The PDK used here is ASAP7 with modified .lib files: the timing, capacitance and power values were changed, while the .lef, .gds and wire RC files are unchanged. All results below are for the modified .lib, and differ from what the original PDK gives.

**config.mk**
```make
export PLATFORM = asap7
export DESIGN_NAME = fdc_disk_sequencer
export DESIGN_NICKNAME = d
export VERILOG_FILES = /design/src/rtl/fdc_disk_sequencer.sv
export SDC_FILE = /design/constraint.sdc
export NUM_CORES = 1
export LEC_CHECK = 0
export BUFFER_PORTS_ARGS = -buffer_cell BUFx2_ASAP7_75t_R
export CAP_MARGIN = 25
export CORE_ASPECT_RATIO = 0.6
export CORE_MARGIN = 1
export CORE_UTILIZATION = 50
export CORNER = TC
export DETAILED_ROUTE_END_ITERATION = 8
export GPL_TIMING_DRIVEN = 0
export PLACE_DENSITY = 0.79
export SYNTH_ARGS = -nofsm -noshare
export SYNTH_HDL_FRONTEND = slang
export SYNTH_SLANG_ARGS = --single-unit
export TC_NLDM_LIB_FILES = /design/modified/asap7sc7p5t_AO_RVT_TT_nldm_211120.lib /design/modified/asap7sc7p5t_INVBUF_RVT_TT_nldm_220122.lib /design/modified/asap7sc7p5t_OA_RVT_TT_nldm_211120.lib /design/modified/asap7sc7p5t_SIMPLE_RVT_TT_nldm_211120.lib /design/modified/asap7sc7p5t_SEQ_RVT_TT_nldm_220123.lib
```
**constraint.sdc**
```tcl
# times in ps, capacitances in fF
create_clock -name clk -period 510 [get_ports clk]
set_input_delay 25.5 -clock clk [delete_from_list [all_inputs] [get_ports clk]]
set_output_delay 25.5 -clock clk [all_outputs]
set_load 5 [all_outputs]
```
**src/rtl/fdc_disk_sequencer.sv**
```systemverilog
// fdc_disk_sequencer
// Moves one FDC disk request at a time through the host MCU mailbox.
// Flow per request: latch the request, post a 32-bit command word with a
// 4-phase handshake, stream sector bytes (host->FDC FIFO for reads,
// FDC FIFO->host for writes), then emit a one-cycle completion pulse.
// A watchdog aborts any host wait that runs too long.
//
// Ports:
//   clk, rst_n                  clock, synchronous active-low reset
//   req_*                       FDC request (valid/ready, op, drive, head, track, sector)
//   host_cmd, host_cmd_valid    mailbox command word and request level
//   host_ack                    mailbox acknowledge level
//   host_done/err/id            host completion pulse with status and sector ID
//   host_rx_valid/data          read bytes from host
//   host_tx_valid/ready/data    write bytes to host
//   fifo_wr/wdata               push into FDC read FIFO
//   fifo_rd/rdata               pop from FDC write FIFO (data one cycle after fifo_rd)
//   done, done_*                completion pulse and its fields
//
// state       | meaning
// ------------+-----------------------------------------------------------
// IDLE        | ready for a request
// ISSUE       | command word posted, waiting for host_ack high
// WAIT_ACKLOW | command withdrawn, waiting for host_ack low
// XFER_IN     | read: host bytes pushed into the FDC FIFO
// XFER_OUT    | write: FDC FIFO bytes handed to the host
// WAIT_DONE   | waiting for the host completion pulse
// COMPLETE    | one-cycle done pulse, then back to IDLE

module fdc_disk_sequencer #(
    parameter int unsigned SECTOR_BYTES   = 512,
    parameter logic [23:0] TIMEOUT_CYCLES = 24'd12000000
) (
    input  logic        clk,
    input  logic        rst_n,
    input  logic        req_valid,
    output logic        req_ready,
    input  logic [1:0]  req_op,
    input  logic        req_drive,
    input  logic        req_head,
    input  logic [6:0]  req_track,
    input  logic [7:0]  req_sector,
    output logic [31:0] host_cmd,
    output logic        host_cmd_valid,
    input  logic        host_ack,
    input  logic        host_done,
    input  logic        host_err,
    input  logic [7:0]  host_id,
    input  logic        host_rx_valid,
    input  logic [7:0]  host_rx_data,
    input  logic        host_tx_ready,
    output logic        host_tx_valid,
    output logic        fifo_wr,
    output logic [7:0]  fifo_wdata,
    output logic        fifo_rd,
    input  logic [7:0]  fifo_rdata,
    output logic [7:0]  host_tx_data,
    output logic        done,
    output logic        done_err,
    output logic        done_timeout,
    output logic [1:0]  done_op,
    output logic        done_drive,
    output logic [7:0]  done_id
);

    localparam int CW = $clog2(SECTOR_BYTES) + 1;
    localparam logic [CW-1:0] CNT_FULL = CW'(SECTOR_BYTES);
    localparam logic [CW-1:0] CNT_ONE  = CW'(1);

    typedef enum logic [2:0] {
        S_IDLE, S_ISSUE, S_WAIT_ACKLOW, S_XFER_IN, S_XFER_OUT, S_WAIT_DONE, S_COMPLETE
    } state_t;

    // Write byte phases: pop the FIFO, present the popped byte straight
    // from fifo_rdata, then hold it from a local copy until the host takes it.
    typedef enum logic [1:0] {PH_RD, PH_FIRST, PH_HOLD} out_ph_t;

    state_t        state_q, state_d;
    out_ph_t       out_ph_q;
    logic [1:0]    op_q;
    logic          drive_q, head_q;
    logic [6:0]    track_q;
    logic [7:0]    sector_q;
    logic [CW-1:0] cnt_q, cnt_after;
    logic [23:0]   wd_q;
    logic          err_q, to_q;
    logic [7:0]    id_q, tx_q;
    logic          byte_evt, wd_expired, cap_done, cap_to, in_xfer;

    assign wd_expired = (wd_q == 24'd0);
    assign in_xfer    = (state_q == S_XFER_IN) || (state_q == S_XFER_OUT);
    // A byte moving in the same cycle as host_done is counted before the
    // short-transfer check.
    assign cnt_after  = byte_evt ? (cnt_q + CNT_ONE) : cnt_q;

    always_comb begin
        state_d        = state_q;
        req_ready      = 1'b0;
        host_cmd_valid = 1'b0;
        fifo_wr        = 1'b0;
        fifo_rd        = 1'b0;
        host_tx_valid  = 1'b0;
        byte_evt       = 1'b0;
        cap_done       = 1'b0;
        cap_to         = 1'b0;
        case (state_q)
            S_IDLE: begin
                req_ready = 1'b1;
                if (req_valid) state_d = S_ISSUE;
            end
            S_ISSUE: begin
                host_cmd_valid = 1'b1;
                if (host_ack) begin
                    state_d = S_WAIT_ACKLOW;
                end else if (wd_expired) begin
                    state_d = S_COMPLETE;
                    cap_to  = 1'b1;
                end
            end
            S_WAIT_ACKLOW: begin
                if (!host_ack) begin
                    case (op_q)
                        2'd1:    state_d = S_XFER_IN;
                        2'd2:    state_d = S_XFER_OUT;
                        default: state_d = S_WAIT_DONE;
                    endcase
                end else if (wd_expired) begin
                    state_d = S_COMPLETE;
                    cap_to  = 1'b1;
                end
            end
            S_XFER_IN: begin
                fifo_wr  = host_rx_valid;
                byte_evt = host_rx_valid;
            end
            S_XFER_OUT: begin
                fifo_rd       = (out_ph_q == PH_RD);
                host_tx_valid = (out_ph_q != PH_RD);
                byte_evt      = (out_ph_q != PH_RD) && host_tx_ready;
            end
            S_WAIT_DONE: begin
                if (host_done) begin
                    state_d  = S_COMPLETE;
                    cap_done = 1'b1;
                end else if (wd_expired) begin
                    state_d = S_COMPLETE;
                    cap_to  = 1'b1;
                end
            end
            S_COMPLETE: state_d = S_IDLE;
            default:    state_d = S_IDLE;
        endcase

        if (in_xfer) begin
            if (host_done) begin
                state_d  = S_COMPLETE;
                cap_done = 1'b1;
            end else if (byte_evt && (cnt_after == CNT_FULL)) begin
                state_d = S_WAIT_DONE;
            end else if (!byte_evt && wd_expired) begin
                state_d = S_COMPLETE;
                cap_to  = 1'b1;
            end
        end
    end

    always_ff @(posedge clk) begin
        if (!rst_n) begin
            state_q  <= S_IDLE;
            out_ph_q <= PH_RD;
            op_q     <= 2'd0;
            drive_q  <= 1'b0;
            head_q   <= 1'b0;
            track_q  <= 7'd0;
            sector_q <= 8'd0;
            cnt_q    <= '0;
            wd_q     <= 24'd0;
            err_q    <= 1'b0;
            to_q     <= 1'b0;
            id_q     <= 8'd0;
            tx_q     <= 8'd0;
        end else begin
            state_q <= state_d;

            if (state_q == S_IDLE && req_valid) begin
                op_q     <= req_op;
                drive_q  <= req_drive;
                head_q   <= req_head;
                track_q  <= req_track;
                sector_q <= req_sector;
            end

            if (state_q == S_COMPLETE) cnt_q <= '0;
            else if (byte_evt)         cnt_q <= cnt_after;

            // Down-counting watchdog, reloaded on any progress.
            if (state_d != state_q || byte_evt)
                wd_q <= TIMEOUT_CYCLES - 24'd1;
            else if (state_q != S_IDLE && state_q != S_COMPLETE && !wd_expired)
                wd_q <= wd_q - 24'd1;

            if (state_q != S_XFER_OUT) begin
                out_ph_q <= PH_RD;
            end else begin
                case (out_ph_q)
                    PH_RD:    out_ph_q <= PH_FIRST;
                    PH_FIRST: begin
                        tx_q     <= fifo_rdata;
                        out_ph_q <= byte_evt ? PH_RD : PH_HOLD;
                    end
                    PH_HOLD:  if (byte_evt) out_ph_q <= PH_RD;
                    default:  out_ph_q <= PH_RD;
                endcase
            end

            if (cap_done) begin
                err_q <= host_err | (in_xfer && (cnt_after != CNT_FULL));
                to_q  <= 1'b0;
                id_q  <= host_id;
            end else if (cap_to) begin
                err_q <= 1'b1;
                to_q  <= 1'b1;
                id_q  <= 8'd0;
            end
        end
    end

    assign host_cmd     = {6'b0, op_q, 7'b0, drive_q, head_q, track_q, sector_q};
    assign fifo_wdata   = fifo_wr ? host_rx_data : 8'd0;
    assign host_tx_data = !host_tx_valid ? 8'd0 :
                          (out_ph_q == PH_FIRST) ? fifo_rdata : tx_q;
    assign done         = (state_q == S_COMPLETE);
    assign done_err     = done & err_q;
    assign done_timeout = done & to_q;
    assign done_op      = done ? op_q : 2'd0;
    assign done_drive   = done & drive_q;
    assign done_id      = done ? id_q : 8'd0;

endmodule

```
**asap7_excerpts/config.mk**
```make
# Some lines of asap7/config.mk
# A value set with ?= is a default, which the design's own settings replace.
export DONT_USE_CELLS          = *x1p*_ASAP7* *xp*_ASAP7*
export DONT_USE_CELLS          += SDF* ICG*
export MIN_ROUTING_LAYER       ?= M2
export MIN_CLK_ROUTING_LAYER   ?= M4
export MAX_ROUTING_LAYER       ?= M7
```
**asap7_excerpts/tech.lef**
```lef
# Some lines of asap7/lef/asap7_tech_1x_201209.lef
LAYER M2
  TYPE ROUTING ;
  DIRECTION HORIZONTAL ;
  WIDTH 0.018 ;
  PITCH 0.045 0.036 ;
END M2
LAYER M3
  TYPE ROUTING ;
  DIRECTION VERTICAL ;
  PITCH 0.036 ;
  WIDTH 0.018 ;
END M3
LAYER M4
  TYPE ROUTING ;
  DIRECTION HORIZONTAL ;
  PITCH 0.048 ;
  WIDTH 0.024 ;
END M4
LAYER M5
  TYPE ROUTING ;
  DIRECTION VERTICAL ;
  PITCH 0.048 ;
  WIDTH 0.024 ;
END M5
LAYER M6
  TYPE ROUTING ;
  DIRECTION HORIZONTAL ;
  PITCH 0.064 ;
  WIDTH 0.032 ;
END M6
LAYER M7
  TYPE ROUTING ;
  DIRECTION VERTICAL ;
  PITCH 0.064 ;
  WIDTH 0.032 ;
  TYPE ROUTING ;
  DIRECTION VERTICAL ;
END M7
# Some lines of asap7/lef/asap7sc7p5t_28_R_1x_220121a.lef
SITE asap7sc7p5t
  CLASS CORE ;
  SIZE 0.054 BY 0.270 ;
END asap7sc7p5t
```
**asap7_excerpts/setRC.tcl**
```tcl
# Some lines of asap7/setRC.tcl
# Resistance in kohm and capacitance in fF, per um of wire. Final timing uses extracted values instead.
set_layer_rc -layer M2 -resistance 4.62311E-02 -capacitance 1.84542E-01
set_layer_rc -layer M3 -resistance 3.63251E-02 -capacitance 1.53955E-01
set_layer_rc -layer M4 -resistance 2.03083E-02 -capacitance 1.89434E-01
set_layer_rc -layer M5 -resistance 1.93005E-02 -capacitance 1.71593E-01
set_layer_rc -layer M6 -resistance 1.18619E-02 -capacitance 1.76146E-01
set_layer_rc -layer M7 -resistance 1.25311E-02 -capacitance 1.47030E-01
set_wire_rc -signal -resistance 3.23151E-02 -capacitance 1.73323E-01
set_wire_rc -clock -resistance 5.13971E-02 -capacitance 1.44549E-01
```
**asap7_excerpts/modified/cells.lib**
```liberty
/* modified .lib: these are not the original PDK's values */
/* Excerpt of the modified library that the flow read. It holds, for a selection of cell families,
   the type with the most instances after synthesis (run 1). It also covers part of the worst setup
   path after layout (run 1). Delay tables are given for some arcs of that path, cut to the rows and
   columns near its slews and loads. Where several tables fit an arc's edges, the slowest sets its
   delay; tables that set no delay on this path are left out. Further tables are examples, with
   their first few index points only. Units and nominal conditions, the same in each file, are given
   once. Other cells, attributes and tables are omitted. */
/* /design/modified/asap7sc7p5t_AO_RVT_TT_nldm_211120.lib (modified) */
library (asap7sc7p5t_AO_RVT_TT_nldm_211120) {
  delay_model : table_lookup;
  capacitive_load_unit (1,ff);
  leakage_power_unit : "1pW";
  time_unit : "1ps";
  voltage_unit : "1V";
  nom_voltage : 0.7;
  lu_table_template (delay_template_7x7_x1) {
    variable_1 : input_net_transition;
    variable_2 : total_output_net_capacitance;
  }
  cell (AO21x1_ASAP7_75t_R) {
    area : 0.08748;
    leakage_power () {
      value : 100.706;
    }
    pin (Y) {
      direction : output;
      function : "(A1 * A2) + (B)";
    }
    pin (A1) {
      direction : input;
      capacitance : 0.533784;
    }
    pin (A2) {
      direction : input;
      capacitance : 0.547219;
    }
    pin (B) {
      direction : input;
      capacitance : 0.547908;
    }
  }
  cell (AO221x1_ASAP7_75t_R) {
    area : 0.1458;
    pin (Y) {
      direction : output;
      function : "(A1 * A2) + (B1 * B2) + (C)";
      timing () {
        related_pin : "A1";
        timing_sense : positive_unate;
        timing_type : combinational;
        when : "(A2 * B1 * !B2 * !C)";
        cell_fall (delay_template_7x7_x1) {
          index_1 ("40, 80");
          index_2 ("1.44, 2.88");
          values ( \
            "67.3253, 77.5071", \
            "76.719, 87.2235" \
          );
        }
      }
    }
    pin (A1) {
      direction : input;
      capacitance : 0.453034;
    }
    pin (A2) {
      direction : input;
      capacitance : 0.420102;
    }
    pin (B1) {
      direction : input;
      capacitance : 0.497123;
    }
    pin (B2) {
      direction : input;
      capacitance : 0.465556;
    }
    pin (C) {
      direction : input;
      capacitance : 0.462392;
    }
  }
  cell (AOI211x1_ASAP7_75t_R) {
    area : 0.17496;
    pin (Y) {
      direction : output;
      function : "(!A1 * !B * !C) + (!A2 * !B * !C)";
      timing () {
        related_pin : "B";
        timing_sense : negative_unate;
        timing_type : combinational;
        when : "(!A1 * A2 * !C)";
        cell_fall (delay_template_7x7_x1) {
          index_1 ("10, 20, 40");
          index_2 ("0.72, 1.44");
          values ( \
            "17.0117, 21.178", \
            "22.328, 27.1028", \
            "29.9335, 36.4245" \
          );
        }
      }
    }
    pin (A1) {
      direction : input;
      capacitance : 0.788498;
    }
    pin (A2) {
      direction : input;
      capacitance : 0.868856;
    }
    pin (B) {
      direction : input;
      capacitance : 0.845445;
    }
    pin (C) {
      direction : input;
      capacitance : 0.925622;
    }
  }
}
/* /design/modified/asap7sc7p5t_INVBUF_RVT_TT_nldm_220122.lib (modified) */
library (asap7sc7p5t_INVBUF_RVT_TT_nldm_211120) {
  lu_table_template (delay_template_7x7_x1) {
    variable_1 : input_net_transition;
    variable_2 : total_output_net_capacitance;
  }
  cell (BUFx12f_ASAP7_75t_R) {
    area : 0.26244;
    pin (Y) {
      direction : output;
      function : "A";
      timing () {
        related_pin : "A";
        timing_sense : positive_unate;
        timing_type : combinational;
        cell_fall (delay_template_7x7_x1) {
          index_1 ("20, 40, 80");
          index_2 ("5.76, 11.52");
          values ( \
            "29.839, 33.0934", \
            "38.0725, 41.4344", \
            "49.3462, 52.9825" \
          );
        }
      }
    }
    pin (A) {
      direction : input;
      capacitance : 2.10859;
    }
  }
  cell (BUFx2_ASAP7_75t_R) {
    area : 0.0729;
    leakage_power () {
      value : 103.684;
    }
    pin (Y) {
      direction : output;
      function : "A";
    }
    pin (A) {
      direction : input;
      capacitance : 0.480851;
    }
  }
  cell (INVx1_ASAP7_75t_R) {
    area : 0.04374;
    leakage_power () {
      value : 47.5777;
    }
    pin (Y) {
      direction : output;
      function : "!A";
      timing () {
        related_pin : "A";
        timing_sense : negative_unate;
        timing_type : combinational;
        cell_rise (delay_template_7x7_x1) {
          index_1 ("5, 10, 20");
          index_2 ("0.72, 1.44");
          values ( \
            "9.60094, 13.6793", \
            "12.0921, 16.1461", \
            "16.1145, 21.2234" \
          );
        }
      }
    }
    pin (A) {
      direction : input;
      capacitance : 0.712917;
    }
  }
}
/* /design/modified/asap7sc7p5t_OA_RVT_TT_nldm_211120.lib (modified) */
library (asap7sc7p5t_OA_RVT_TT_nldm_211120) {
  lu_table_template (delay_template_7x7_x1) {
    variable_1 : input_net_transition;
    variable_2 : total_output_net_capacitance;
  }
  power_lut_template (power_template_7x7_x1) {
    variable_1 : input_transition_time;
    variable_2 : total_output_net_capacitance;
  }
  cell (OA211x2_ASAP7_75t_R) {
    area : 0.11664;
    leakage_power () {
      value : 96.6521;
    }
    pin (Y) {
      direction : output;
      function : "(A1 * B * C) + (A2 * B * C)";
      internal_power () {
        related_pin : "C";
        when : "(!A1 * A2 * B)";
        rise_power (power_template_7x7_x1) {
          index_1 ("5, 10");
          index_2 ("1.44, 2.88");
          values ( \
            "0.171504, 0.177137", \
            "0.169708, 0.175468" \
          );
        }
      }
    }
    pin (A1) {
      direction : input;
      capacitance : 0.483211;
    }
    pin (A2) {
      direction : input;
      capacitance : 0.511739;
    }
    pin (B) {
      direction : input;
      capacitance : 0.389874;
    }
    pin (C) {
      direction : input;
      capacitance : 0.400409;
    }
  }
  cell (OA31x2_ASAP7_75t_R) {
    area : 0.2187;
    pin (Y) {
      direction : output;
      function : "(A1 * B1) + (A2 * B1) + (A3 * B1)";
      timing () {
        related_pin : "A2";
        timing_sense : positive_unate;
        timing_type : combinational;
        cell_fall (delay_template_7x7_x1) {
          index_1 ("10, 20");
          index_2 ("1.44, 2.88, 5.76");
          values ( \
            "36.9602, 42.1596, 50.7134", \
            "40.5494, 45.7398, 54.3159" \
          );
        }
      }
    }
    pin (A1) {
      direction : input;
      capacitance : 0.872938;
    }
    pin (A2) {
      direction : input;
      capacitance : 0.877454;
    }
    pin (A3) {
      direction : input;
      capacitance : 1.053;
    }
    pin (B1) {
      direction : input;
      capacitance : 0.496782;
    }
  }
}
/* /design/modified/asap7sc7p5t_SIMPLE_RVT_TT_nldm_211120.lib (modified) */
library (asap7sc7p5t_SIMPLE_RVT_TT_nldm_211120) {
  lu_table_template (delay_template_7x7_x1) {
    variable_1 : input_net_transition;
    variable_2 : total_output_net_capacitance;
  }
  power_lut_template (power_template_7x7_x1) {
    variable_1 : input_transition_time;
    variable_2 : total_output_net_capacitance;
  }
  cell (AND2x2_ASAP7_75t_R) {
    area : 0.08748;
    leakage_power () {
      value : 112.34;
    }
    pin (Y) {
      direction : output;
      function : "(A * B)";
    }
    pin (A) {
      direction : input;
      capacitance : 0.507492;
    }
    pin (B) {
      direction : input;
      capacitance : 0.552638;
    }
  }
  cell (AND4x2_ASAP7_75t_R) {
    area : 0.11664;
    pin (Y) {
      direction : output;
      function : "(A * B * C * D)";
      timing () {
        related_pin : "A";
        timing_sense : positive_unate;
        timing_type : combinational;
        cell_rise (delay_template_7x7_x1) {
          index_1 ("20, 40");
          index_2 ("1.44, 2.88, 5.76");
          values ( \
            "62.5072, 70.6715, 83.8536", \
            "72.6285, 80.7194, 93.8673" \
          );
        }
      }
    }
    pin (A) {
      direction : input;
      capacitance : 0.623807;
    }
    pin (B) {
      direction : input;
      capacitance : 0.578713;
    }
    pin (C) {
      direction : input;
      capacitance : 0.576117;
    }
    pin (D) {
      direction : input;
      capacitance : 0.594107;
    }
  }
  cell (NAND2x1_ASAP7_75t_R) {
    area : 0.08748;
    leakage_power () {
      value : 62.9525;
    }
    pin (Y) {
      direction : output;
      function : "(!A) + (!B)";
      timing () {
        related_pin : "A";
        timing_sense : negative_unate;
        timing_type : combinational;
        cell_rise (delay_template_7x7_x1) {
          index_1 ("5, 10, 20");
          index_2 ("0.72, 1.44, 2.88");
          values ( \
            "10.9997, 14.1418, 20.2702", \
            "12.818, 16.0632, 22.1712", \
            "16.6957, 19.8798, 26.0634" \
          );
        }
      }
    }
    pin (A) {
      direction : input;
      capacitance : 0.831754;
    }
    pin (B) {
      direction : input;
      capacitance : 0.831878;
    }
  }
  cell (NOR2x1_ASAP7_75t_R) {
    area : 0.08748;
    leakage_power () {
      value : 45.9552;
    }
    pin (Y) {
      direction : output;
      function : "(!A * !B)";
      timing () {
        related_pin : "A";
        timing_sense : negative_unate;
        timing_type : combinational;
        cell_rise (delay_template_7x7_x1) {
          index_1 ("5, 10");
          index_2 ("0.72, 1.44, 2.88");
          values ( \
            "15.1937, 19.7867, 28.835", \
            "17.6552, 22.2845, 31.3798" \
          );
        }
      }
    }
    pin (A) {
      direction : input;
      capacitance : 1.20163;
    }
    pin (B) {
      direction : input;
      capacitance : 1.22062;
    }
  }
  cell (OR3x1_ASAP7_75t_R) {
    area : 0.08748;
    leakage_power () {
      value : 107.677;
    }
    pin (Y) {
      direction : output;
      function : "(A) + (B) + (C)";
      timing () {
        related_pin : "A";
        timing_sense : positive_unate;
        timing_type : combinational;
        cell_rise (delay_template_7x7_x1) {
          index_1 ("5, 10, 20");
          index_2 ("0.72, 1.44, 2.88");
          values ( \
            "13.3047, 16.365, 22.1807", \
            "14.9804, 18.0349, 23.8598", \
            "17.8554, 20.9173, 26.7486" \
          );
        }
      }
    }
    pin (A) {
      direction : input;
      capacitance : 0.579679;
    }
    pin (B) {
      direction : input;
      capacitance : 0.542001;
    }
    pin (C) {
      direction : input;
      capacitance : 0.542281;
    }
  }
  cell (TIELOx1_ASAP7_75t_R) {
    area : 0.04374;
    leakage_power () {
      value : 0.910575;
    }
    pin (L) {
      direction : output;
      function : "0";
    }
  }
  cell (XNOR2x2_ASAP7_75t_R) {
    area : 0.16038;
    leakage_power () {
      value : 234.172;
    }
    pin (Y) {
      direction : output;
      function : "(A * B) + (!A * !B)";
      timing () {
        related_pin : "A";
        timing_sense : positive_unate;
        timing_type : combinational;
        when : "B";
        cell_rise (delay_template_7x7_x1) {
          index_1 ("5, 10");
          index_2 ("1.44, 2.88");
          values ( \
            "37.7615, 44.1343", \
            "39.7525, 46.1245" \
          );
        }
      }
      internal_power () {
        related_pin : "B";
        when : "!A";
        rise_power (power_template_7x7_x1) {
          index_1 ("5, 10");
          index_2 ("1.44, 2.88");
          values ( \
            "0.587629, 0.597035", \
            "0.582878, 0.591894" \
          );
        }
      }
    }
    pin (A) {
      direction : input;
      capacitance : 0.787851;
    }
    pin (B) {
      direction : input;
      capacitance : 0.761682;
    }
  }
}
/* /design/modified/asap7sc7p5t_SEQ_RVT_TT_nldm_220123.lib (modified) */
library (asap7sc7p5t_SEQ_RVT_TT_nldm_220123) {
  lu_table_template (delay_template_7x7) {
    variable_1 : input_net_transition;
    variable_2 : total_output_net_capacitance;
  }
  power_lut_template (passive_power_template_7x1) {
    variable_1 : input_transition_time;
  }
  cell (DFFHQNx1_ASAP7_75t_R) {
    area : 0.2916;
    leakage_power () {
      value : 174.6;
    }
    pin (QN) {
      direction : output;
      function : "IQN";
      timing () {
        related_pin : "CLK";
        timing_sense : non_unate;
        timing_type : rising_edge;
        cell_rise (delay_template_7x7) {
          index_1 ("10, 20, 40, 80");
          index_2 ("0.72, 1.44, 2.88");
          values ( \
            "55.903, 61.5132, 70.642", \
            "59.65, 65.2618, 74.3896", \
            "65.861, 71.4753, 80.6096", \
            "74.425, 80.0175, 89.1574" \
          );
        }
      }
    }
    pin (CLK) {
      direction : input;
      capacitance : 0.493725;
      internal_power () {
        when : "(!D * !QN)";
        fall_power (passive_power_template_7x1) {
          index_1 ("5, 10, 20");
          values ( \
            "0.631221, 0.627446, 0.620957" \
          );
        }
      }
    }
    pin (D) {
      direction : input;
      capacitance : 0.581175;
    }
    ff (IQN,IQNN) {
      clocked_on : "CLK";
      next_state : "!D";
    }
  }
}
```
Results with the modified .lib:
### Use of the excerpt's cells after synthesis (run 1)

Instances and area:

| cell | count | area of all instances (um^2) |
|---|---|---|
| DFFHQNx1 | 76 | 22.162 |
| AND2x2 | 38 | 3.324 |
| BUFx2 | 38 | 2.770 |
| AO21x1 | 34 | 2.974 |
| NOR2x1 | 33 | 2.887 |
| OA211x2 | 30 | 3.499 |
| INVx1 | 30 | 1.312 |
| XNOR2x2 | 26 | 4.170 |
| NAND2x1 | 21 | 1.837 |
| OA31x2 | 17 | 3.718 |
| OR3x1 | 7 | 0.612 |
| AND4x2 | 5 | 0.583 |
| AOI211x1 | 3 | 0.525 |
| AO221x1 | 3 | 0.437 |
| BUFx12f | 1 | 0.262 |
| TIELOx1 | 1 | 0.044 |
| other types (26) | 107 | 12.247 |
| all cells | 470 | 63.365 |

### Slew, load and delay along the final worst setup path (run 1)

Extracted parasitics: loads include the wires, and delays are computed at the effective capacitance, not at the whole load.

| start of the path | value |
|---|---|
| kind | flip-flop to flip-flop |
| clock arrival at the launching flip-flop | 88.3 ps |

Arcs:

| cell | pins | transitions | wire delay to the input (ps) | input transition (ps) | output load (fF) | arc delay (ps) | arrival at the output (ps) |
|---|---|---|---|---|---|---|---|
| DFFHQNx1 | CLK->QN | rise->rise | 0.0 | 31.8 | 2.12 | 73.2 | 161.5 |
| AND4x2 | A->Y | rise->rise | 0.2 | 35.6 | 2.50 | 76.2 | 237.9 |
| AND5x2 | D->Y | rise->rise | 0.3 | 37.5 | 4.05 | 89.4 | 327.6 |
| AO32x1 | B2->Y | rise->rise | 0.6 | 48.9 | 0.95 | 55.8 | 383.9 |
| AOI211x1 | B->Y | rise->fall | 0.1 | 27.9 | 1.23 | 29.2 | 413.2 |
| AO221x1 | A1->Y | fall->fall | 0.1 | 48.7 | 1.85 | 72.2 | 485.5 |
| AO22x2 | A1->Y | fall->fall | 0.1 | 35.0 | 4.94 | 71.8 | 557.4 |
| BUFx12f | A->Y | fall->fall | 0.8 | 41.9 | 10.67 | 41.0 | 599.2 |
| OA31x2 | A2->Y | fall->fall | 1.9 | 19.2 | 0.89 | 38.3 | 639.3 |

| end of the path | value |
|---|---|
| arrival | 639.4 ps |
| data required time | 598.0 ps |
| slack | -41.5 ps |

Results with the modified .lib:
==> results_dict.tcl, run 1 <==
set metrics [dict create \
    outcome "finished, violations left" \
    violations "negative setup slack" \
    htree_num_levels 3 \
    cts_tree "built" \
    antenna_cells 0 \
    drt_iter0_drc 64 \
    wl_per_cell_um 1.956 \
    slew_headroom 0.6756 \
    hold_slack_ps 3.635 \
    cts_max_path_buffers 2 \
    worstSetupStartpointType "flip-flop" \
    post-route-worst-setup-slack_ps -41.47 \
    rows 32 \
    synth_area_um2 63.37 \
    fin_skew_ps 5.454 \
    place_congestion 0.5706 \
    max_freq_mhz 1813 \
    final-seq-area_um2 22.18 \
    p_per_area_nw_per_um2 8638 \
    synthArstFlopShare 0 \
    ys_types 42 \
    area_growth_pct 27.47 \
    power.total_uw 697.7 \
    multi_input_area_um2 36.30 \
    clk_pin_slew_ps 33 \
    setup_viol 24 \
    hold_class "in -> reg" \
    cts.sinks 76 \
    drc 0 \
    post-place-ws_ps -93.21 \
    worstSetupEndpointType "flip-flop" \
    worstPathMaxFanout 10 \
    p_leak_nw 60.19 \
    dieArea_um2 177.2 \
    critical_path_class "reg -> reg" \
    clk_latency_ps 90 \
    synth_warnings 1 \
    hold_depth 4 \
    grt_setup_unrepaired "yes" \
    overflow 0 \
    wl_um 1426 \
    ant_nets 0 \
    hold_viol_final 0 \
    chipWidth_um 16.53 \
    io_pins 118 \
    r2r_end "wd_q[12]" \
    period_minus_slack_ps 551.5 \
    r2r-start "wd_q[19]" \
    cap_viol_max_count 0 \
    core_area_um2 125.0 \
    ys_ff_latch 76 \
    hold_end "err_q" \
    ir_drop_uv 2522 \
    grt_pass1_vias 4845 \
    yosysSeqAreaShare 0.3497 \
    dr.pass1.iters 3 \
    syn_area_per_cell_um2 0.1348 \
    dieHeight_um 10.72 \
    track_usage 0.09830 \
    maxSlewViolCount 0 \
    cp_data_required_time_ps 598 \
    grt_pass1_wl_um 2279 \
    start_util 0.5068 \
    tightest_slew_ps 103.8 \
    routed_via_density 7.040 \
    worst_ep_arrival_time_ps 639 \
    drive_gt1_frac 0.5639 \
    vias 5132 \
    netlist_instances 470 \
    fillCellCount 604 \
    synthFlopType "DFFHQNx1" \
    grt_max_degree 13 \
    cts-root-buf "BUFx4" \
    period_share 1.081 \
    reg2reg_depth 8 \
    reg2reg_slack_ps -41 \
    fin_nets 711 \
    hold_path.startpoint "host_done" \
    cts_buffers 9 \
    port_buffers 102 \
    dp_hpwl_um 1042 \
]
how the worst max path moves through the flow:
stage	startpoint	end	cells after the start
finish	wd_q[19]	wd_q[12]	8
global route	wd_q[19]	wd_q[12]	8
CTS	wd_q[11]	wd_q[23]	9
detailed placement	wd_q[12]	wd_q[11]	9
global placement	wd_q[17]	wd_q[12]	8
floorplan	wd_q[17]	wd_q[11]	9
cells in the final DEF (no fill, tap or decap), types with 26 or more instances in the layout:
master    count
INVx1        27
DFFHQNx1     75
XNOR2x2      26
AO21x1       33
NOR2x1       33
AND2x2       37
BUFx3        33
BUFx2       168
OA211x2      30
AND3x1       26
layout make-up:
cell class              instances  share of cell area
plain buffers                  44             0.04729
clock buffers                  11             0.01408
clock inverters                 5            0.003971
inverters                      31             0.01769
multi-input cells             316              0.4495
flip-flops and latches         76              0.2745
well taps                      64             0.02310
tie cells                      13            0.007040
repair buffers                169              0.1628
worst max-delay path: stages (launching register included):
cell and delay, ps:
DFFHQNx1 73, AND4x2 76, AND5x2 89, AO32x1 56, AOI211x1 29, AO221x1 72
AO22x2 72, BUFx12f 41, OA31x2 38
cell usage after synthesis (2+ instances only):
library cell	number	share of area
OA31x2	17	0.059
OR2x2	3	0.0041
NOR3x1	2	0.0051
AND5x1	5	0.0092
AO221x1	3	0.0069
OA211x2	30	0.055
OR4x1	5	0.0081
NOR2x1	33	0.046
OA21x2	5	0.0081
AND4x1	20	0.032
AND5x2	2	0.0092
BUFx6f	3	0.0069
OR3x1	7	0.0097
XNOR2x2	26	0.066
OAI21x1	6	0.011
XOR2x2	4	0.010
AOI21x1	2	0.0037
BUFx3	2	0.0028
AND2x2	38	0.052
AO21x1	34	0.047
NAND2x1	21	0.029
AND4x2	5	0.0092
BUFx2	38	0.044
INVx1	30	0.021
DFFHQNx1	76	0.35
AO22x1	8	0.017
AOI211x1	3	0.0083
AND3x1	27	0.037
OR2x4	2	0.0037
sequential cells by signal, summed over array words and instances, names as in the netlist, 2 cells and up:
signal	cells
out_ph_q	2
track_q	7
id_q	8
tx_q	8
state_q	3
op_q	2
cnt_q	10
sector_q	8
wd_q	24
kinds of logic after synthesis:
| kind of cell | Yosys count | synth area share |
|---|---|---|
| AO/OA/AOI/OAI | 112 | 0.2255 |
| XOR/XNOR | 30 | 0.07593 |
| other | 1 | 0.0006903 |
| AND/OR/NAND/NOR | 174 | 0.2644 |
| flip-flops | 76 | 0.3497 |
| buffers and inverters | 77 | 0.08376 |
power by group:
part           internal (mW)  leakage (nW)  switching (mW)
registers              0.246          12.9          0.0187
clock network         0.0429          1.30          0.0630
logic                  0.168          46.0           0.159
layer usage:
| metal | vias up | routed length (µm) | share of wire | GRT usage |
|---|---|---|---|---|
| M7 | - | 0 | 0 | 0 |
| M5 | 2 | 48 | 0.034 | 0.02168 |
| M2 | 2678 | 573 | 0.40 | 0.2332 |
| M6 | 0 | 1 | 0.00070 | 0 |
| M3 | 375 | 625 | 0.44 | 0.1809 |
| M1 | 2005 | - | - | - |
| M4 | 72 | 177 | 0.12 | 0.04453 |
stage by stage:
stage | utilization | setup TNS [ps] | instance area (µm²) | cells
floorplan | - | -1147 | 63.90 | 482
global placement | 0.5855 | -1863 | 73.21 | 648
detailed placement | 0.5855 | -2000 | 73.21 | 648
CTS | 0.6368 | -1140 | 79.62 | 718
global route | 0.6460 | -1191 | 80.77 | 729
finish | 0.6460 | -884.9 | 80.77 | 729
repair_timing:
action | CTS | global route
hold buffers | 28 | 2
gates resized for setup | 7 | 6
gates cloned | 0 | 0
setup buffers | 26 | 11
endpoints found under the hold margin | 28 | 2
pin swaps | 14 | 13
endpoints found under the setup margin | 32 | 28
Note: power is estimated with default switching activity, not from simulation.
==> run 2, diff against run 1 <==
--- a/config.mk
+++ b/config.mk
@@ -13,7 +13,7 @@
 export CORNER = TC
 export DETAILED_ROUTE_END_ITERATION = 8
 export GPL_TIMING_DRIVEN = 0
-export PLACE_DENSITY = 0.79
+export PLACE_DENSITY = 0.8
 export SYNTH_ARGS = -nofsm -noshare
 export SYNTH_HDL_FRONTEND = slang
 export SYNTH_SLANG_ARGS = --single-unit
Results with the modified .lib:
==> results_dict.tcl, run 2 (same netlist as run 1, synthesis figures left out) <==
set metrics [dict create \
    top_register "wd_q" \
    pwr-share-clk 0.155 \
    power.total_uw 707.8 \
    tightest_slew_ps 110.0 \
    crit_path_start "wd_q[13]" \
    dp_hpwl_um 1019 \
    p_leak_nw 59.52 \
    slew_headroom 0.6563 \
    p_per_area_nw_per_um2 8809 \
    r2r-start "wd_q[13]" \
    cap_viol_max_count 0 \
    setup_viol 24 \
    track_usage 0.09749 \
    rows 32 \
    cp_top_family "simple AND/OR/NAND/NOR gates" \
    cpMostUsedCell "AND5x2" \
    cts.sinks 76 \
    overflow 0 \
    worstSetupEndpointType "flip-flop" \
    dr.pass1.iters 4 \
    ant_nets 0 \
    cts-root-buf "BUFx4" \
    worstPathMaxFanout 7 \
    hold_viol_final 0 \
    path_buf_inv 0 \
    dieHeight_um 10.72 \
    post-place-ws_ps -96.66 \
    mostFrequentLayoutCell "BUFx2" \
    grt_max_degree 13 \
    grt_pass1_wl_um 2242 \
    dp_cells 648 \
    p_comb_frac 0.469 \
    hold_slack_ps 3.048 \
    wl_per_cell_um 1.938 \
    drt_iter0_drc 141 \
    period_share 1.108 \
    cp_data_required_time_ps 583 \
    routed_via_density 6.904 \
    max_freq_mhz 1770 \
    stdcell_count 722 \
    p_seq_frac 0.376 \
    place_congestion 0.5570 \
    maxSlewViolCount 0 \
    worstSetupStartpointType "flip-flop" \
    wl_um 1399 \
    area_growth_pct 26.81 \
    crit_chain "AND5x2 > AND5x2 > AO32x1 > AOI211x1 > AO221x1 > AOI22x1 > AND4x1" \
    violations "negative setup slack" \
    grt_pass1_vias 4761 \
    outcome "finished, violations left" \
    p_sw_frac 0.3421 \
    largest_reg_flops 24 \
    fin_skew_ps 5.790 \
    grt_setup_unrepaired "yes" \
    cts_max_path_buffers 2 \
    critical_path_class "reg -> reg" \
    port_buffers 102 \
    dieArea_um2 177.2 \
    clk_pin_slew_ps 34 \
    post-route-worst-setup-slack_ps -55.00 \
    cts_tree "built" \
    hold_class "in -> reg" \
    fin_nets 704 \
    reg_top3 "wd_q: 24 flops, cnt_q: 10 flops" \
    crit_slowest_cell "AND5x2" \
    antenna_cells 0 \
    ir_drop_uv 2843 \
    start_util 0.5068 \
    vias 4985 \
    drc 0 \
    fillCellCount 615 \
    worst_ep_arrival_time_ps 638 \
    postLayoutCoreUtil 0.6426 \
    hold_path.startpoint "rst_n" \
    htree_num_levels 3 \
    chipWidth_um 16.53 \
    power.internal_uw 465.6 \
    drive_gt1_frac 0.5593 \
    cts_buffers 9 \
    final_cell_mix "BUFx2 (166), DFFHQNx1 (75), AND2x2 (37)" \
    slowest_delay_ps 85 \
    core_area_um2 125.0 \
    period_minus_slack_ps 565.0 \
    io_pins 118 \
    clk_latency_ps 90 \
    p_sw_uw 242.2 \
]
==> run 2: changes by cell type in the layout (fill, tap and decap cells not counted) <==
cell and change:
INVx3 +1, BUFx3 -4, BUFx12f +1, INVx2 -2, BUFx2 -2, BUFx6f -1
==> run 2: final cells by class <==
type                            count  area, µm²  share of cell area
Clock inverter                      4     0.2770            0.003448
Inverter                           31      1.429             0.01778
Tap cell                           64      1.866             0.02323
Clock buffer                       12      1.254             0.01561
Multi-Input combinational cell    316      36.30              0.4518
Tie cell                           13     0.5686            0.007077
Buffer                             45      3.878             0.04827
Sequential cell                    76      22.18              0.2760
Timing Repair Buffer              161      12.60              0.1568
==> run 2: worst paths after layout <==
path / to / slack, ps / depth (start not counted)
max: wd_q[10] / -55 / 7
min reg2reg: to_q / 86 / 1
max reg2reg: wd_q[10] / -55 / 7
min: out_ph_q[1] / 3 / 2
==> run 2: power by group through the flow <==
| stage | clock [mW] | sequential [mW] | combinational, mW |
|---|---|---|---|
| after global placement | 0 | 0.278 | 0.271 |
| after floorplan | 0 | 0.275 | 0.235 |
| after detailed placement | 0 | 0.279 | 0.274 |
| after global routing | 0.115 | 0.268 | 0.345 |
| final | 0.110 | 0.266 | 0.332 |
| after CTS | 0.110 | 0.266 | 0.328 |
==> run 2: layer usage <==
metal,GRT usage,part of all wire,vias to the layer above,wire length [µm]
M7,0,0,-,0
M6,0,0,0,0
M5,0.02674,0.041,0,57
M4,0.04650,0.13,68,183
M3,0.1744,0.43,380,596
M2,0.2298,0.40,2546,562
M1,-,-,1991,-
==> run 2: repair_timing <==
| action | CTS | global route |
|---|---|---|
| setup buffers | 26 | 4 |
| resized for setup | 12 | 4 |
| endpoints found under the hold margin | 27 | 1 |
| setup endpoints to repair | 32 | 27 |
| pin swaps | 14 | 8 |
| cloned | 1 | 0 |
| hold buffers | 27 | 1 |
==> run 2: through the flow <==
step,TNS (ps),area (µm²)
floorplan,-1147,63.90
global placement,-1867,73.21
global route,-1466,80.35
finish,-1233,80.35
CTS,-1133,79.83
detailed placement,-2090,73.21
==> run 3, diff against run 2 <==
--- a/config.mk
+++ b/config.mk
@@ -11,9 +11,10 @@
 export CORE_MARGIN = 1
 export CORE_UTILIZATION = 50
 export CORNER = TC
+export CTS_CLUSTER_SIZE = 30
 export DETAILED_ROUTE_END_ITERATION = 8
-export GPL_TIMING_DRIVEN = 0
-export PLACE_DENSITY = 0.8
+export GPL_TIMING_DRIVEN = 1
+export PLACE_DENSITY = 0.79
 export SYNTH_ARGS = -nofsm -noshare
 export SYNTH_HDL_FRONTEND = slang
 export SYNTH_SLANG_ARGS = --single-unit
Results with the modified .lib:
==> results_dict.tcl, run 3 (same netlist as run 1, synthesis figures left out) <==
set metrics [dict create \
    outcome "finished, violations left" \
    violations "negative setup slack" \
    m2_length_um 593 \
    totalNegativeSetupSlack_ps -922.9 \
    cts-root-buf "BUFx4" \
    post-route-worst-setup-slack_ps -42.37 \
    dieHeight_um 10.72 \
    tightest_slew_ps 184.9 \
    cts_tree "built" \
    worstSetupStartpointType "flip-flop" \
    drive_gt1_frac 0.5643 \
    antenna_cells 0 \
    clk_pin_slew_ps 39 \
    ir_drop_uv 3241 \
    hold_depth 3 \
    fin_skew_ps 6.880 \
    crit_slowest_cell "AND5x1" \
    power.total_uw 707.2 \
    ant_nets 0 \
    highest_layer "M5" \
    dr_wl_m3_um 633 \
    htree_num_levels 3 \
    area_growth_pct 28.39 \
    grt_pass1_vias 4830 \
    start_util 0.5068 \
    port_buffers 104 \
    reg_top3 "wd_q: 24 flops, cnt_q: 10 flops" \
    core_area_um2 125.0 \
    wl_um 1452 \
    placed_area_um2 75.48 \
    power.internal_uw 454.5 \
    p_seq_frac 0.374 \
    vias 5189 \
    cts_buffers 9 \
    pwr-share-clk 0.163 \
    grt_max_degree 40 \
    cts.sinks 76 \
    dp_hpwl_um 1060 \
    chipWidth_um 16.53 \
    largest_reg_flops 24 \
    wl_m4_um 174 \
    p_per_area_nw_per_um2 8693 \
    cts_max_path_buffers 2 \
    max_freq_mhz 1810 \
    wl_per_cell_um 1.960 \
    dieArea_um2 177.2 \
    slew_headroom 0.4223 \
    worst_ep_arrival_time_ps 627 \
    critical_path_class "reg -> reg" \
    p_sw_frac 0.3573 \
    place_congestion 0.5665 \
    dr.pass1.iters 4 \
    drt_iter0_drc 88 \
    maxSlewViolCount 0 \
    final_cell_mix "BUFx2 (154), DFFHQNx1 (76), BUFx3 (63)" \
    routed_via_density 7.003 \
    hold_viol_final 0 \
    io_pins 118 \
    p_sw_uw 252.7 \
    finalInstanceArea_um2 81.36 \
    grt_setup_unrepaired "yes" \
    fin_nets 723 \
    rows 32 \
    cp_data_required_time_ps 584 \
    mostFrequentLayoutCell "BUFx2" \
    top_register "wd_q" \
    drc 0 \
    period_minus_slack_ps 552.4 \
    hold_slack_ps 3.650 \
    crit_chain "AND4x2 > AND5x1 > AND3x4 > AOI211x1 > AO221x1 > AOI22x1 > AND4x1" \
    hold_class "in -> reg" \
    p_leak_nw 60.91 \
    worstSetupEndpointType "flip-flop" \
    clk_latency_ps 93 \
    overflow 0 \
    setup_viol 24 \
    p_comb_frac 0.463 \
    track_usage 0.09876 \
    slowest_delay_ps 81 \
    period_share 1.083 \
    reg2reg_depth 7 \
    worstPathMaxFanout 7 \
    cap_viol_max_count 0 \
    grt_pass1_wl_um 2281 \
]
## run 3: cell types whose count changed in the layout (fill, tap and decap cells not counted), sizes merged
cell	before	now
INV	35	38
BUF	218	234
## run 3: cell type report
class                      count  area, µm²
tap                           64      1.866
clock inverter                 7     0.6707
clock buffer                   9     0.9185
tie                           13     0.5686
multi-input combinational    316      35.87
fill                         596      43.68
inverter                      31      1.400
sequential                    76      22.16
timing repair buffer         225      17.90
## run 3: worst paths after layout
kind	slack (ps)	start	end
worst min register to register	86	to_q	to_q
worst min-delay path	4	fifo_rdata[4]	tx_q[4]
worst max-delay path	-42	wd_q[18]	wd_q[22]
worst max register to register	-42	wd_q[18]	wd_q[22]
## run 3: critical path: cells and delay by family, from the launching register on
family             cells  cell delay, ps
DFF                    1              70
AOI/OAI and AO/OA      3             181
and+or+nand+nor        4             280
## run 3: per-stage QoR
stage	cells	utilization	worst slack, ps
5_1_grt	741	0.6507	-53.86
3_3_place_gp	670	0.6037	-30.97
2_1_floorplan	482	-	-62.18
3_5_place_dp	670	0.6037	-43.83
6_report	741	0.6507	-42.37
4_1_cts	728	0.6411	-42.28
## run 3: power groups by stage
stage / clock [mW] / combinational (mW) / sequential (mW)
2_1_floorplan: 0 / 0.235 / 0.275
3_3_place_gp: 0 / 0.305 / 0.273
3_5_place_dp: 0 / 0.310 / 0.273
4_1_cts: 0.116 / 0.318 / 0.264
5_1_grt: 0.122 / 0.340 / 0.266
6_report: 0.115 / 0.328 / 0.264
## run 3: timing repair
| action | CTS | global route |
|---|---|---|
| hold endpoints to repair | 28 | 10 |
| setup buffers | 2 | 2 |
| pin swaps | 7 | 6 |
| setup endpoints to repair | 24 | 37 |
| resized for setup | 0 | 7 |
| gates cloned | 0 | 1 |
| hold buffers | 40 | 10 |
## run 3: metal layers
layer | GRT usage | vias to the layer above
M7 | 0 | -
M6 | 0 | 0
M2 | 0.2379 | 2744
M5 | 0.02289 | 0
M3 | 0.1789 | 340
M1 | - | 2031
M4 | 0.04300 | 74
